==> src/rtl/adc_pkg.sv <==
// Shared ADC frame geometry and LED threshold helper for the VU meter slice.
package adc_pkg;

  // Serial frame geometry (in SCLK bits)
  localparam int unsigned FRAME_LEN      = 16;
  localparam int unsigned ADDR_W         = 3;
  localparam int unsigned ADDR_FIRST_BIT = 2;
  localparam int unsigned ADDR_LAST_BIT  = ADDR_FIRST_BIT + ADDR_W - 1;
  localparam int unsigned DATA_START_BIT = 4;

  // Threshold for LED idx: ((idx+1) * 2^adc_bits) / (led_n+1), integer division
  function automatic int unsigned threshold(input int unsigned idx,
                                            input int unsigned adc_bits,
                                            input int unsigned led_n);
    return ((idx + 1) << adc_bits) / (led_n + 1);
  endfunction

endpackage

==> src/rtl/adc_serial_master.sv <==
// Free-running serial ADC master: SCLK = clk/2, 16-bit frames, one-frame
// address/data pipeline, one sample_valid pulse per completed frame.
module adc_serial_master
  import adc_pkg::*;
#(
  parameter int unsigned NUM_CH   = 4,
  parameter int unsigned ADC_BITS = 12
) (
  input  logic                clk,
  input  logic                rst_n,
  input  logic                sdat,
  output logic                saddr,
  output logic                sclk,
  output logic                cs_n,
  output logic [ADC_BITS-1:0] sample,
  output logic [ADDR_W-1:0]   sample_ch,
  output logic                sample_valid
);

  localparam int unsigned      BIT_W    = $clog2(FRAME_LEN);
  localparam int unsigned      AIDX_W   = (ADDR_W > 1) ? $clog2(ADDR_W) : 1;
  localparam logic [BIT_W-1:0] LAST_BIT = BIT_W'(FRAME_LEN - 1);
  localparam logic [BIT_W-1:0] DATA_BIT = BIT_W'(DATA_START_BIT);
  localparam logic [ADDR_W-1:0] LAST_CH = ADDR_W'(NUM_CH - 1);

  logic [BIT_W-1:0]    bit_cnt;
  logic [BIT_W-1:0]    bit_next;
  logic [ADC_BITS-1:0] shreg;
  logic [ADC_BITS-1:0] shifted;
  logic [ADDR_W-1:0]   cur_ch;
  logic [ADDR_W-1:0]   prev_ch;
  logic [ADDR_W-1:0]   next_ch;
  logic                primed;
  logic                saddr_next;

  // Bit index that the coming SCLK falling edge starts, plus data shift value
  always_comb begin
    bit_next = (bit_cnt == LAST_BIT) ? '0 : bit_cnt + BIT_W'(1);
    shifted  = {shreg[ADC_BITS-2:0], sdat};
    next_ch  = (cur_ch == LAST_CH) ? '0 : cur_ch + ADDR_W'(1);
  end

  // Address bit for the coming SCLK bit: channel MSB-first on the address slots
  always_comb begin
    saddr_next = 1'b0;
    for (int unsigned k = ADDR_FIRST_BIT; k <= ADDR_LAST_BIT; k++) begin
      if (bit_next == BIT_W'(k))
        saddr_next = cur_ch[AIDX_W'(ADDR_LAST_BIT - k)];
    end
  end

  // SCLK generation, frame sequencing, data capture and sample hand-off.
  // bit_cnt resets to the last bit so the first falling edge begins bit 0.
  always_ff @(posedge clk or negedge rst_n) begin
    if (!rst_n) begin
      sclk         <= 1'b1;
      cs_n         <= 1'b1;
      saddr        <= 1'b0;
      bit_cnt      <= LAST_BIT;
      shreg        <= '0;
      cur_ch       <= '0;
      prev_ch      <= '0;
      primed       <= 1'b0;
      sample       <= '0;
      sample_ch    <= '0;
      sample_valid <= 1'b0;
    end else begin
      sclk         <= ~sclk;
      sample_valid <= 1'b0;
      if (sclk) begin
        // SCLK falling: start the next bit and present its address bit
        cs_n    <= 1'b0;
        bit_cnt <= bit_next;
        saddr   <= saddr_next;
      end else begin
        // SCLK rising: sample data bits, close the frame on the last bit
        if (bit_cnt >= DATA_BIT)
          shreg <= shifted;
        if (bit_cnt == LAST_BIT) begin
          sample       <= shifted;
          sample_ch    <= prev_ch;
          sample_valid <= primed;
          prev_ch      <= cur_ch;
          cur_ch       <= next_ch;
          primed       <= 1'b1;
        end
      end
    end
  end

endmodule

==> src/rtl/multi_vu_meter.sv <==
// Multi-channel VU meter: round-robin ADC scan, per-channel windowed peak,
// decaying held peak and registered LED bar/dot display.
module multi_vu_meter
  import adc_pkg::*;
#(
  parameter int unsigned NUM_CH     = 4,
  parameter int unsigned ADC_BITS   = 12,
  parameter int unsigned LED_N      = 8,
  parameter int unsigned WIN_FRAMES = 256,
  parameter int unsigned DECAY_STEP = 64
) (
  input  logic             clk,
  input  logic             rst_n,
  input  logic             adc_sdat,
  output logic             adc_saddr,
  output logic             adc_sclk,
  output logic             adc_cs_n,
  input  logic [2:0]       disp_ch,
  input  logic             dot_mode,
  output logic [LED_N-1:0] leds
);

  localparam int unsigned CW    = $clog2(LED_N + 1);
  localparam int unsigned CNT_W = $clog2(WIN_FRAMES + 1);
  localparam logic [CNT_W-1:0]    CNT_LAST = CNT_W'(WIN_FRAMES - 1);
  localparam logic [ADC_BITS-1:0] DECAY    = ADC_BITS'(DECAY_STEP);

  logic [ADC_BITS-1:0] sample;
  logic [ADDR_W-1:0]   sample_ch;
  logic                sample_valid;

  logic [ADC_BITS-1:0] win_max [NUM_CH];
  logic [ADC_BITS-1:0] level   [NUM_CH];
  logic [ADC_BITS-1:0] held    [NUM_CH];
  logic [CNT_W-1:0]    cnt     [NUM_CH];

  logic [ADC_BITS-1:0] cur_max;
  logic [ADC_BITS-1:0] cur_held;
  logic [CNT_W-1:0]    cur_cnt;
  logic [ADC_BITS-1:0] new_max;
  logic [ADC_BITS-1:0] decayed;
  logic [ADC_BITS-1:0] held_next;
  logic                win_end;

  logic [ADDR_W-1:0]   disp_idx;
  logic [ADC_BITS-1:0] sel_level;
  logic [ADC_BITS-1:0] sel_held;
  logic [CW-1:0]       n_bar;
  logic [CW-1:0]       n_dot;
  logic [LED_N-1:0]    leds_next;

  adc_serial_master #(
    .NUM_CH   (NUM_CH),
    .ADC_BITS (ADC_BITS)
  ) u_ser (
    .clk          (clk),
    .rst_n        (rst_n),
    .sdat         (adc_sdat),
    .saddr        (adc_saddr),
    .sclk         (adc_sclk),
    .cs_n         (adc_cs_n),
    .sample       (sample),
    .sample_ch    (sample_ch),
    .sample_valid (sample_valid)
  );

  // Number of LEDs lit for value v (thresholds fold to constants)
  function automatic logic [CW-1:0] lit_count(input logic [ADC_BITS-1:0] v);
    logic [CW-1:0] n;
    n = '0;
    for (int unsigned i = 0; i < LED_N; i++) begin
      if (32'(v) >= threshold(i, ADC_BITS, LED_N))
        n = n + CW'(1);
    end
    return n;
  endfunction

  // Fetch the addressed channel's state and compute its frame-end update
  always_comb begin
    cur_max  = '0;
    cur_held = '0;
    cur_cnt  = '0;
    for (int unsigned c = 0; c < NUM_CH; c++) begin
      if (sample_ch == ADDR_W'(c)) begin
        cur_max  = win_max[c];
        cur_held = held[c];
        cur_cnt  = cnt[c];
      end
    end
    new_max   = (sample > cur_max) ? sample : cur_max;
    win_end   = (cur_cnt == CNT_LAST);
    decayed   = (cur_held > DECAY) ? cur_held - DECAY : '0;
    held_next = (new_max >= decayed) ? new_max : decayed;
  end

  // Per-channel running max, window counter, level latch and peak hold
  always_ff @(posedge clk or negedge rst_n) begin
    if (!rst_n) begin
      for (int unsigned c = 0; c < NUM_CH; c++) begin
        win_max[c] <= '0;
        level[c]   <= '0;
        held[c]    <= '0;
        cnt[c]     <= '0;
      end
    end else if (sample_valid) begin
      for (int unsigned c = 0; c < NUM_CH; c++) begin
        if (sample_ch == ADDR_W'(c)) begin
          if (win_end) begin
            level[c]   <= new_max;
            held[c]    <= held_next;
            win_max[c] <= '0;
            cnt[c]     <= '0;
          end else begin
            win_max[c] <= new_max;
            cnt[c]     <= cur_cnt + CNT_W'(1);
          end
        end
      end
    end
  end

  // Select the displayed channel (out-of-range requests fall back to 0)
  always_comb begin
    disp_idx  = (32'(disp_ch) < NUM_CH) ? ADDR_W'(disp_ch) : '0;
    sel_level = '0;
    sel_held  = '0;
    for (int unsigned c = 0; c < NUM_CH; c++) begin
      if (disp_idx == ADDR_W'(c)) begin
        sel_level = level[c];
        sel_held  = held[c];
      end
    end
  end

  // Bar from level, optional single dot at the held-peak position
  always_comb begin
    n_bar     = lit_count(sel_level);
    n_dot     = lit_count(sel_held);
    leds_next = '0;
    for (int unsigned i = 0; i < LED_N; i++)
      leds_next[i] = (CW'(i) < n_bar) || (dot_mode && (n_dot == CW'(i + 1)));
  end

  // Registered LED output
  always_ff @(posedge clk or negedge rst_n) begin
    if (!rst_n)
      leds <= '0;
    else
      leds <= leds_next;
  end

endmodule

==> config.mk <==
export PLATFORM = ihp-sg13g2
export DESIGN_NAME = multi_vu_meter
export DESIGN_NICKNAME = d
export VERILOG_FILES = /design/src/rtl/adc_pkg.sv /design/src/rtl/adc_serial_master.sv /design/src/rtl/multi_vu_meter.sv
export SDC_FILE = /design/constraint.sdc
export NUM_CORES = 1
export LEC_CHECK = 0
export ABC_AREA = 1
export BUFFER_PORTS_ARGS = -buffer_cell sg13g2_buf_2
export CORE_MARGIN = 20
export CORE_UTILIZATION = 50
export CTS_CLUSTER_DIAMETER = 150
export DETAILED_ROUTE_END_ITERATION = 16
export PLACE_DENSITY = 0.65
export SYNTH_ARGS = -nofsm -noshare
export SYNTH_HDL_FRONTEND = slang
export SYNTH_SLANG_ARGS = --single-unit
export TNS_END_PERCENT = 20
==> constraint.sdc <==
create_clock -name clk -period 4.3 [get_ports clk]
set_input_delay 0.86 -clock clk [delete_from_list [all_inputs] [get_ports clk]]
set_output_delay 0.86 -clock clk [all_outputs]
set_load 0.02 [all_outputs]
---- Word level (Yosys, flattened, before mapping) ----
Cells that the tools add are included.
word-level totals
  flip-flop bits (word level) ............. 229
  output and inout port bits .............. 11
  input bits .............................. 7
  logic and storage cells ................. 173
operators by class
  equal/unequal tests ..................... 20
  bitwise logic cells ..................... 1
  mux-type cells .......................... 49
  reductions and logical operators ........ 28
  order comparisons ....................... 29
  add/subtract/negate cells ............... 18
operator list
  kind                                                                         count
  12-bit 2-to-1 mux                                                            20
  12-bit >= comparator, second input constant                                  8
  4-bit by 1-bit adder with 4-bit output, second input constant                15
  4-bit 2-to-1 mux                                                             15
  12-bit by 11-bit >= comparator with 1-bit output, second input constant      4
  9-bit 2-to-1 mux                                                             5
  12-bit by 10-bit >= comparator with 1-bit output, second input constant      2
  12-bit by 9-bit >= comparator with 1-bit output, second input constant       2
  4-bit by 3-bit equality test with 1-bit output, second input constant        5
  4-bit by 2-bit equality test with 1-bit output, second input constant        4
  3-bit by 4-bit less-than comparator with 1-bit output, first input constant  4
  3-bit by 2-bit equality test with 1-bit output, second input constant        5
  12-bit >= comparator                                                         1
  12-bit > comparator                                                          1
  12-bit by 7-bit > comparator with 1-bit output, second input constant        1
  2-bit AND reduction                                                          6
  3-bit AND reduction                                                          4
  12-bit by 7-bit subtractor with 12-bit output, second input constant         1
  9-bit by 1-bit adder with 9-bit output, second input constant                1
  9-bit by 8-bit equality test with 1-bit output, second input constant        1
  4-bit equality test, second input constant                                   2
  1-bit logical AND                                                            8
  1-bit logical OR                                                             8
  1-bit by 4-bit less-than comparator with 1-bit output, first input constant  2
  10 further kinds                                                             20

---- Longest topological paths before layout ----
Gate-level depths: netlist of run 1.
  word-level depth ........................ 26
  mapped depth ............................ 39
  gate-level depth less buffers ........... 36

---- By module ----
Synthesis of run 1 repeated with hierarchy kept, for this count alone.
unflattened totals
  cell total of the unflattened synthesis .. 1535
  area, all modules ....................... 22571.0 µm²
modules (own cells, without submodules)
  module             instances  cells an instance  area each (µm²)
  multi_vu_meter     1          1365               19397.6
  adc_serial_master  1          170                3173.4

---- Least setup slack after synthesis of run 1 ----
No wires, ideal clock.
  kind .................................... register to register
  from .................................... register u_ser.sample_ch[2]
  to ...................................... register held[0] (netlist bit)
  setup time .............................. 0.120 ns
  path buffers ............................ 5
  clock period less this slack ............ 2.416 ns
  arrival time ............................ 2.296 ns
  cell stages (with the launch flop) ...... 31
  path slack .............................. 1.884 ns
  data required time ...................... 4.180 ns
  cells stage by stage .................... dfrbpq_1 -> inv_2 -> nand2_2 -> nor2_2 -> buf_4 -> nand2_1 -> nand2_1 -> nor2_1 -> nand2_2 -> nand2_1 -> nor2_2 -> nand4_1 -> nor2_2 -> a21oi_1 -> nand2_2 -> nand2_2 -> buf_8 -> buf_16 -> a21o_2 -> buf_8 -> inv_2 -> nor2_1 -> nor4_2 -> nand2_2 -> nand2_2 -> nand2_2 -> nand2_2 -> buf_8 -> nand3_1 -> nand3_1 -> nand2_1
on the way
  longest elaborated chain between the ends .. 9
  elaborated cells between the ends (all ways) .. 25
  classes of those cells .................. add/sub: 1; order compare: 3; eq/ne: 4; mux: 15; reduce/logical: 2
ends and longest elaborated chain
  element                                                                      RTL line                                    text
  from (decl)                                                                  adc_serial_master.sv:16                     output logic [ADDR_W-1:0] sample_ch,
  from (signal assigned)                                                       adc_serial_master.sv:81                     sample_ch <= prev_ch;
  3-bit zero test                                                              multi_vu_meter.sv:84                        if (sample_ch == ADDR_W'(c)) begin
  12-bit 2-to-1 mux (4 in series)                                              multi_vu_meter.sv:84
  12-bit by 7-bit subtractor with 12-bit output, or another cell as far along  multi_vu_meter.sv:92                        decayed = (cur_held > DECAY) ? cur_held - DECAY : '0;
  12-bit 2-to-1 mux, on equally long branches                                  multi_vu_meter.sv:92, multi_vu_meter.sv:90
  12-bit >= comparator                                                         multi_vu_meter.sv:93                        held_next = (new_max >= decayed) ? new_max : decayed;
  12-bit 2-to-1 mux                                                            multi_vu_meter.sv:93
  to (signal, indexed assignment)                                              multi_vu_meter.sv:110                       held[c] <= held_next;
  to (decl)                                                                    multi_vu_meter.sv:34                        logic [ADC_BITS-1:0] held [NUM_CH];
Several ways; a longest one is shown, not always the timed one.
A chain may end at the register's enable or synchronous reset.

---- Final worst setup path of run 1 ----
  from .................................... register u_ser.sample_ch[2]
  to ...................................... register held[31] (netlist bit)
The elaborated chain is that of the path after synthesis.

==> impl_metrics.json, run 1 <==
{
  "outcome": "finished clean",
  "synth_compound_area_share_pct": 12.54,
  "grt_pass1_vias": 10310,
  "worst_slack_ps": 592.7,
  "p_int_uw": 4151,
  "initial_core_util_pct": 51.32,
  "synth_top_area_share_pct": 51.30,
  "io-pin-count": 18,
  "critPathMostFrequentCell": "nand2_2",
  "timing.hold.ws_ps": 269.2,
  "clkTransAtPathRegs_ps": 30,
  "synth_cells": 1467,
  "fmax_mhz": 269.7,
  "worstMarginPinSlew_ps": 543.5,
  "dpl.hpwl_um": 32350,
  "die_h_um": 249.1,
  "synth_nets": 1474,
  "cp_max_fo": 8,
  "cap_violations": 0,
  "place_congestion": 0.4895,
  "leakage_uw": 1.301,
  "power_switching_uw": 723.3,
  "muxShareOfSynthArea_pct": 1.493,
  "antenna_found_initial": 0,
  "vias_per_cell": 6.557,
  "num_rows": 54,
  "htree_levels": 3,
  "drv_fanout": 0,
  "root_buffer": "buf_8",
  "clock_path_buffers": 3,
  "placed_cells": 1529,
  "cellPowerDensity_mw_per_mm2": 204.9,
  "drtAntennaViolNets": 0,
  "ys_ff_latch": 229,
  "layout.nets": 1576,
  "wire_per_inst_um": 27.22,
  "fin_worst_skew_ps": 9.678,
  "gr-total-overflow": 0,
  "synth_xor_area_share_pct": 0.8629,
  "cts_buffers": 38,
  "yosysWarnings": 1,
  "rsz0062_at_grt": "false",
  "synth_comb_area_leader": "simple AND/OR/NAND/NOR gates",
  "netlist_top_cells_area": "dfrbpq_1, nand2_1, nor2_1",
  "taps": 0,
  "critPathRequiredTime_ps": 4470,
  "seqPwrFrac_pct": 59.2,
  "ys_seq_area_share_pct": 51.30,
  "numPortBuffers": 17,
  "ctsResizeCount": 0,
  "synth_simple_gate_area_share_pct": 26.47,
  "setup_viol": 0,
  "cp.arrival_ps": 3880,
  "drive_above_1_share_pct": 7.638,
  "swShare_pct": 14.84,
  "grt_max_degree": 9,
  "combPwrFrac_pct": 2.2,
  "hold_buffers": 0,
  "place_ws_ps": 614.0,
  "slew_violations": 0,
  "worst_path_max_delay_cell": "nor2_1",
  "cts_setup_buffers": 0,
  "slowest_delay_ps": 380,
  "cts_tree": "built",
  "antenna_cells": 0,
  "yosysMostFrequentCell": "nand2_1",
  "clk_latency_ps": 300,
  "drt_pre_antenna_iters": 5,
  "synthTopCellsByCount": "nand2_1, dfrbpq_1, nor2_1, a21oi_1, nand3_1",
  "worst_setup_path_start_kind": "flop",
  "vias": 10300,
  "crit_path_end_kind": "flop",
  "drtIter0Drc": 601,
  "clock_power_share_pct": 38.7,
  "core_area_mm2": 0.04262,
  "nFillCells": 2352,
  "route.detailed.drc": 0,
  "period_share_pct": 86.22,
  "area_delta_synth_final_pct": 8.802,
  "die_x_um": 249.1,
  "stdcell_count": 1571,
  "slew_headroom_pct": 78.32,
  "worstHoldPathType": "reg -> reg",
  "cts_sinks": 229,
  "synth_area_leader_cell": "dfrbpq_1",
  "ys.flop_type": "dfrbpq_1",
  "post-route-min-period_ps": 3707,
  "fp.dieArea_mm2": 0.06207,
  "synth_cell_types": 35,
  "critPathKind": "reg -> reg",
  "grt_pass1_wl_um": 68120,
  "grt_usage_pct": 9.259,
  "hold_viol_final": 0,
  "wl_um": 42770,
  "syn_area_mm2": 0.02187,
  "ir_drop_mv": 2.791,
  "postSynthAreaPerCell_um2": 14.91,
  "tns_ps": 0
}
[routing by layer]
layer | up-vias | wire, um | GRT usage (%)
Metal1 | 5228 | - | -
Metal2 | 4765 | 21290 | 22.64
Metal3 | 304 | 19560 | 15.03
Metal4 | 4 | 1897 | 0.1837
Metal5 | - | 23 | 0
[flip-flops by register name, indices dropped and copies added, names as in the netlist, 4 cells and up]
| register | flops |
|---|---|
| u_ser.sample | 12 |
| cnt | 36 |
| u_ser.shreg | 11 |
| held | 48 |
| level | 48 |
| win_max | 48 |
| leds | 8 |
| u_ser.bit_cnt | 4 |
[power groups by stage]
stage               combinational, uW  sequential (uW)  clock, uW
finish                            105             2880       1890
global route                      117             2880       1980
CTS                               105             2880       1900
detailed placement                105             2910          0
global placement                  104             2910          0
floorplan                        48.4             2910          0
[cells by family after synthesis]
group	Yosys count
compound gates	279
xor+xnor	13
simple gates	711
flops	229
buf+inv	217
mux	18
[worst max-delay path: cells and delay by family, from the launching register on]
family          cells  cell delay, ps
compound gates      3             400
simple gates       19            2050
buf+inv             5             930
flops               1             230
[cells in the final DEF (no fill, tap or decap), types with 12 or more instances in the layout]
master    Yosys  final
buf_1        46    132
o21ai_1      52     52
nand3_1     121    121
buf_16        1     32
nor3_1       12     12
nand2_2      27     27
nor2b_1      17     17
buf_2        25     18
dfrbpq_1    229    229
a21oi_1     140    140
nor2_1      208    208
nand2_1     272    272
a22oi_1      69     69
mux2_1       18     18
inv_1       119    119
[worst paths after layout]
kind,end,slack [ps],from,depth (start not counted)
worst max-delay path,held[31],590,u_ser.sample_ch[2],27
worst min register to register,u_ser.sample_valid,270,u_ser.primed,2
worst min-delay path,u_ser.sample_valid,270,u_ser.primed,2
worst max register to register,held[31],590,u_ser.sample_ch[2],27
max in group asynchronous,held[36],2420,rst_n,5
min in group asynchronous,u_ser.sample[9],970,rst_n,2
[through the flow]
stage | total power [uW] | util [%] | instance area, um^2
final | 4875 | 55.83 | 23800
after global routing | 4980 | 55.83 | 23800
after CTS | 4891 | 55.83 | 23800
after detailed placement | 3012 | 51.87 | 22110
after global placement | 3011 | 51.87 | 22110
after floorplan | 2955 | - | 21870
[area by class of cell]
| class | instances | area (um^2) | area share (%) |
|---|---|---|---|
| Sequential cell | 229 | 11220 | 47.14 |
| Timing Repair Buffer | 150 | 1121 | 4.712 |
| Multi-Input combinational cell | 1021 | 9048 | 38.03 |
| Inverter | 129 | 720.3 | 3.027 |
| Clock buffer | 42 | 1687 | 7.091 |
No activity file was read; power rests on OpenSTA's default activity.
==> run 2, diff against run 1 <==
==> constraint.sdc (replaced) <==
create_clock -name clk -period 4.3 [get_ports clk]
set_input_delay 0 -clock clk [delete_from_list [all_inputs] [get_ports clk]]
set_output_delay 0 -clock clk [all_outputs]
set_load 0.02 [all_outputs]
==> run 2 against run 1 <==
Setup slack worse by 73 ps; sequential share of layout area shrank 0.054 points; largest cell class unchanged; sequential cell count unchanged; via count down 0.19%; final area is 0.11% higher; largest power group unchanged; core utilization rose by 0.064 points; register-to-register slack worse by 70 ps; final cell count unchanged.
==> impl_metrics.json, run 2 (synthesis results as in run 1) <==
{
  "timing.rr.end": "held[21]",
  "worstHoldPathType": "reg -> reg",
  "critPathRequiredTime_ps": 4480,
  "vias_per_cell": 6.544,
  "seqPwrFrac_pct": 59.1,
  "drt_pre_antenna_iters": 6,
  "core_area_mm2": 0.04262,
  "wl_metal2_um": 21620,
  "cts_sinks": 229,
  "num_rows": 54,
  "place_congestion": 0.4968,
  "r2r_slack_ps": 520,
  "area_delta_synth_final_pct": 8.927,
  "timing.hold.ws_ps": 271.8,
  "fmax_mhz": 264.5,
  "fin_worst_skew_ps": 11.44,
  "nFillCells": 2358,
  "hold_depth": 2,
  "swShare_pct": 14.86,
  "cts_buffers": 38,
  "antenna_cells": 0,
  "worst_path_max_delay_cell": "nor2_1",
  "fp.dieArea_mm2": 0.06207,
  "root_buffer": "buf_8",
  "ff2ff_path_depth": 33,
  "cp.arrival_ps": 3960,
  "cap_violations": 0,
  "post-route-min-period_ps": 3780,
  "slew_violations": 0,
  "clock_path_buffers": 3,
  "ir_drop_mv": 13.79,
  "htree_levels": 3,
  "worst_setup_path_start_kind": "flop",
  "setup_viol": 0,
  "utilization_pct": 55.90,
  "initial_core_util_pct": 51.32,
  "drv_fanout": 0,
  "crit_path_end_kind": "flop",
  "reg.largest.list": "held x48, level x48, win_max x48",
  "ctsResizeCount": 0,
  "power_switching_uw": 725.0,
  "dpl.hpwl_um": 31960,
  "die_x_um": 249.1,
  "critPathKind": "reg -> reg",
  "stdcell_count": 1571,
  "slowest_delay_ps": 350,
  "wl_um": 42520,
  "vias": 10280,
  "slew_headroom_pct": 78.18,
  "multi_input_area_mm2": 0.009048,
  "period_share_pct": 87.92,
  "layout_commonest_cell": "nand2_1",
  "worstMarginPinSlew_ps": 547.0,
  "grt_pass1_vias": 10280,
  "hp-start": "u_ser.primed",
  "grt_max_degree": 9,
  "critPathMostFrequentCell": "nand2_2",
  "drive_above_1_share_pct": 7.638,
  "p_int_uw": 4152,
  "whs_endpoint": "u_ser.sample_valid",
  "clkTransAtPathRegs_ps": 30,
  "grt_pass1_wl_um": 67330,
  "io-pin-count": 18,
  "leakage_uw": 1.300,
  "route.detailed.drc": 0,
  "cp_max_fo": 8,
  "tns_ps": 0,
  "rsz0062_at_grt": "false",
  "gr-total-overflow": 0,
  "cellPowerDensity_mw_per_mm2": 204.8,
  "antenna_found_initial": 0,
  "taps": 0,
  "layout.nets": 1576,
  "power_uw": 4878,
  "wire_per_inst_um": 27.06,
  "clk_latency_ps": 300,
  "dr_wl_metal4_um": 1602,
  "cts_tree": "built",
  "clock_power_share_pct": 38.7,
  "numPortBuffers": 17,
  "reg2reg_from": "u_ser.sample_ch[2]",
  "drtAntennaViolNets": 0,
  "outcome": "finished clean",
  "metal3_length_um": 19280,
  "mostFrequentLayoutCells": "nand2_1, dfrbpq_1, nor2_1",
  "placed_cells": 1526,
  "drtIter0Drc": 507,
  "die_h_um": 249.1,
  "seq_area_mm2": 0.01122,
  "combPwrFrac_pct": 2.2,
  "grt_usage_pct": 9.138,
  "hold_viol_final": 0
}
run 2: how the worst max path moves through the flow:
stage                        from       end  slack [ps]  depth (start not counted)
3_3_place_gp   u_ser.sample_ch[0]  held[12]         730                         32
2_1_floorplan  u_ser.sample_ch[2]   held[0]        1880                         30
6_report       u_ser.sample_ch[2]  held[21]         520                         33
3_5_place_dp   u_ser.sample_ch[2]  held[43]         590                         33
4_1_cts        u_ser.sample_ch[2]  held[43]         580                         33
5_1_grt        u_ser.sample_ch[0]  held[21]         180                         32
run 2: layout make-up:
| class | instances | area share (%) |
|---|---|---|
| Sequential cell | 229 | 47.09 |
| Multi-Input combinational cell | 1021 | 37.98 |
| Clock buffer | 42 | 7.083 |
| Timing Repair Buffer | 150 | 4.821 |
| Inverter | 129 | 3.024 |
run 2: per-stage QoR:
stage / area [um^2] / worst slack (ps)
floorplan: 21870 / 1884
CTS: 23820 / 580.4
global route: 23820 / 177.3
finish: 23820 / 519.5
global placement: 22090 / 734.0
detailed placement: 22090 / 587.2
run 2: repair_timing:
action / in CTS / in global routing
endpoints found under the hold margin: 11 / 0
hold buffers: 3 / 0
setup buffers: 0 / 0
run 2: worst max-delay path, delay by kind of cell (launching register included):
kind / cells / cell delay, ps
flops: 1 / 230
buf+inv: 5 / 910
compound gates: 1 / 90
simple gates: 27 / 2420
run 2: power by group through the flow:
| stage | registers (uW) | logic [uW] | clock network (uW) |
|---|---|---|---|
| CTS | 2880 | 108 | 1900 |
| finish | 2880 | 107 | 1890 |
| global placement | 2910 | 104 | 0 |
| detailed placement | 2910 | 105 | 0 |
| floorplan | 2910 | 48.4 | 0 |
| global route | 2880 | 118 | 1980 |
run 2: metal layers:
metal   vias up  share of wire (%)  track usage (%)
Metal1     5239                  -                -
Metal2     4812                 51            22.22
Metal3      228                 45            14.88
Metal4        2                3.8           0.2473
Metal5        -              0.038                0
==> run 3, diff against run 2 <==
RECOVER_POWER = 25   (was unset)
==> run 3 against run 2 <==
First-iteration DRC count up 2.8%; clock skew hardly changed; critical endpoint is now held[44]; combinational power about the same; final cell count unchanged; global-route usage unchanged; sequential share of layout area is essentially flat.
==> impl_metrics.json, run 3 (synthesis results as in run 1) <==
{
  "cts_tree": "built",
  "drtIter0Drc": 521,
  "fin_worst_skew_ps": 11.17,
  "slew_headroom_pct": 79.08,
  "crit_path_end_kind": "flop",
  "hold_depth": 2,
  "cts_sinks": 229,
  "fp.dieArea_mm2": 0.06207,
  "antenna_cells": 0,
  "wire_per_inst_um": 27.07,
  "metal3_length_um": 19240,
  "grt_usage_pct": 9.138,
  "critical_path_depth": 33,
  "ff2ff_path_depth": 33,
  "mostFrequentLayoutCells": "nand2_1, dfrbpq_1, nor2_1",
  "ir_drop_mv": 13.79,
  "numPortBuffers": 17,
  "die_x_um": 249.1,
  "cts_buffers": 38,
  "die_h_um": 249.1,
  "cp_max_fo": 8,
  "crit_buf_inv": 6,
  "vias_per_cell": 6.579,
  "io-pin-count": 18,
  "place_congestion": 0.4968,
  "hold_viol_final": 0,
  "rsz0062_at_grt": "false",
  "critPathRequiredTime_ps": 4480,
  "drive_above_1_share_pct": 6.875,
  "gr-total-overflow": 0,
  "reg.largest.list": "held x48, level x48, win_max x48",
  "slew_violations": 0,
  "cts_setup_buffers": 0,
  "layout_commonest_cell": "nand2_1",
  "critPathMostFrequentCell": "nand2_2",
  "area_delta_synth_final_pct": 8.827,
  "whs_endpoint": "u_ser.sample_valid",
  "tns_ps": 0,
  "worstMarginPinSlew_ps": 524.6,
  "root_buffer": "buf_8",
  "core_area_mm2": 0.04262,
  "nFillCells": 2360,
  "taps": 0,
  "wl_um": 42530,
  "drt_pre_antenna_iters": 5,
  "reg2reg_from": "u_ser.sample_ch[2]",
  "route.detailed.drc": 0,
  "vias": 10340,
  "fmax_mhz": 264.4,
  "grt_max_degree": 9,
  "utilization_pct": 55.85,
  "cp.arrival_ps": 3960,
  "cap_violations": 0,
  "timing.rr.end": "held[44]",
  "placed_area_mm2": 0.02209,
  "clkTransAtPathRegs_ps": 30,
  "cellPowerDensity_mw_per_mm2": 205.0,
  "drv_fanout": 0,
  "ctsResizeCount": 0,
  "layout.nets": 1576,
  "r2r_slack_ps": 520,
  "hp-start": "u_ser.primed",
  "htree_levels": 3,
  "grt_pass1_vias": 10280,
  "clk_latency_ps": 300,
  "critPathKind": "reg -> reg",
  "worst_setup_path_start_kind": "flop",
  "final_cell_area_mm2": 0.02380,
  "outcome": "finished clean",
  "initial_core_util_pct": 51.32,
  "cp_top_family": "simple AND/OR/NAND/NOR gates",
  "num_rows": 54,
  "hold_buffers": 3,
  "worstHoldPathType": "reg -> reg",
  "slowest_delay_ps": 350,
  "period_share_pct": 87.95,
  "clock_path_buffers": 3,
  "leakage_uw": 1.300,
  "wl_metal2_um": 21620,
  "drtAntennaViolNets": 0,
  "dr_wl_metal4_um": 1593,
  "dpl.hpwl_um": 31960,
  "worst_path_max_delay_cell": "nor2_1",
  "setup_viol": 0,
  "post-route-min-period_ps": 3782,
  "timing.hold.ws_ps": 270.3,
  "grt_pass1_wl_um": 67330,
  "antenna_found_initial": 0
}
run 3: cell types whose count changed in the layout (fill, tap and decap cells not counted):
| cell | previous run | this run |
|---|---|---|
| buf_1 | 129 | 141 |
| buf_2 | 18 | 6 |
run 3: final cells by class:
class                           count  area, um^2  share of cell area (%)
Clock buffer                       42        1687                   7.089
Timing Repair Buffer              150        1127                   4.734
Sequential cell                   229       11220                   47.13
Inverter                          129       720.3                   3.026
Multi-Input combinational cell   1021        9048                   38.02
run 3: routing by layer:
metal   vias to the layer above  share of wire [%]  GRT usage (%)
Metal1                     5237                  -              -
Metal2                     4837                 51          22.22
Metal3                      254                 45          14.88
Metal4                        7                3.7         0.2473
Metal5                        -               0.17              0
run 3: worst reg2reg max path: cells and delay by family (launching register included):
kind | cells | stage delay, ps
flip-flops | 1 | 230
buffers and inverters | 6 | 960
AND/OR/NAND/NOR | 25 | 2250
AO/OA/AOI/OAI | 2 | 200
run 3: worst max path at each step:
stage / endpoint / slack [ps] / start
after CTS: held[43] / 580 / u_ser.sample_ch[2]
after global placement: held[12] / 730 / u_ser.sample_ch[0]
final: held[44] / 520 / u_ser.sample_ch[2]
after floorplan: held[0] / 1880 / u_ser.sample_ch[2]
after detailed placement: held[43] / 590 / u_ser.sample_ch[2]
after global routing: held[21] / 180 / u_ser.sample_ch[0]
run 3: power breakdown:
group          switching, uW  internal, uW  total (uW)
logic                   81.9          24.9         107
clock network            638          1250        1890
registers               5.51          2880        2880
run 3: per-stage QoR:
step           cells  setup slack (ps)  power [uW]
2_1_floorplan   1467              1884        2955
3_3_place_gp    1526             734.0        3011
3_5_place_dp    1526             587.2        3012
4_1_cts         1571             580.4        4894
5_1_grt         1571             177.3        4984
6_report        1571             518.0        4878
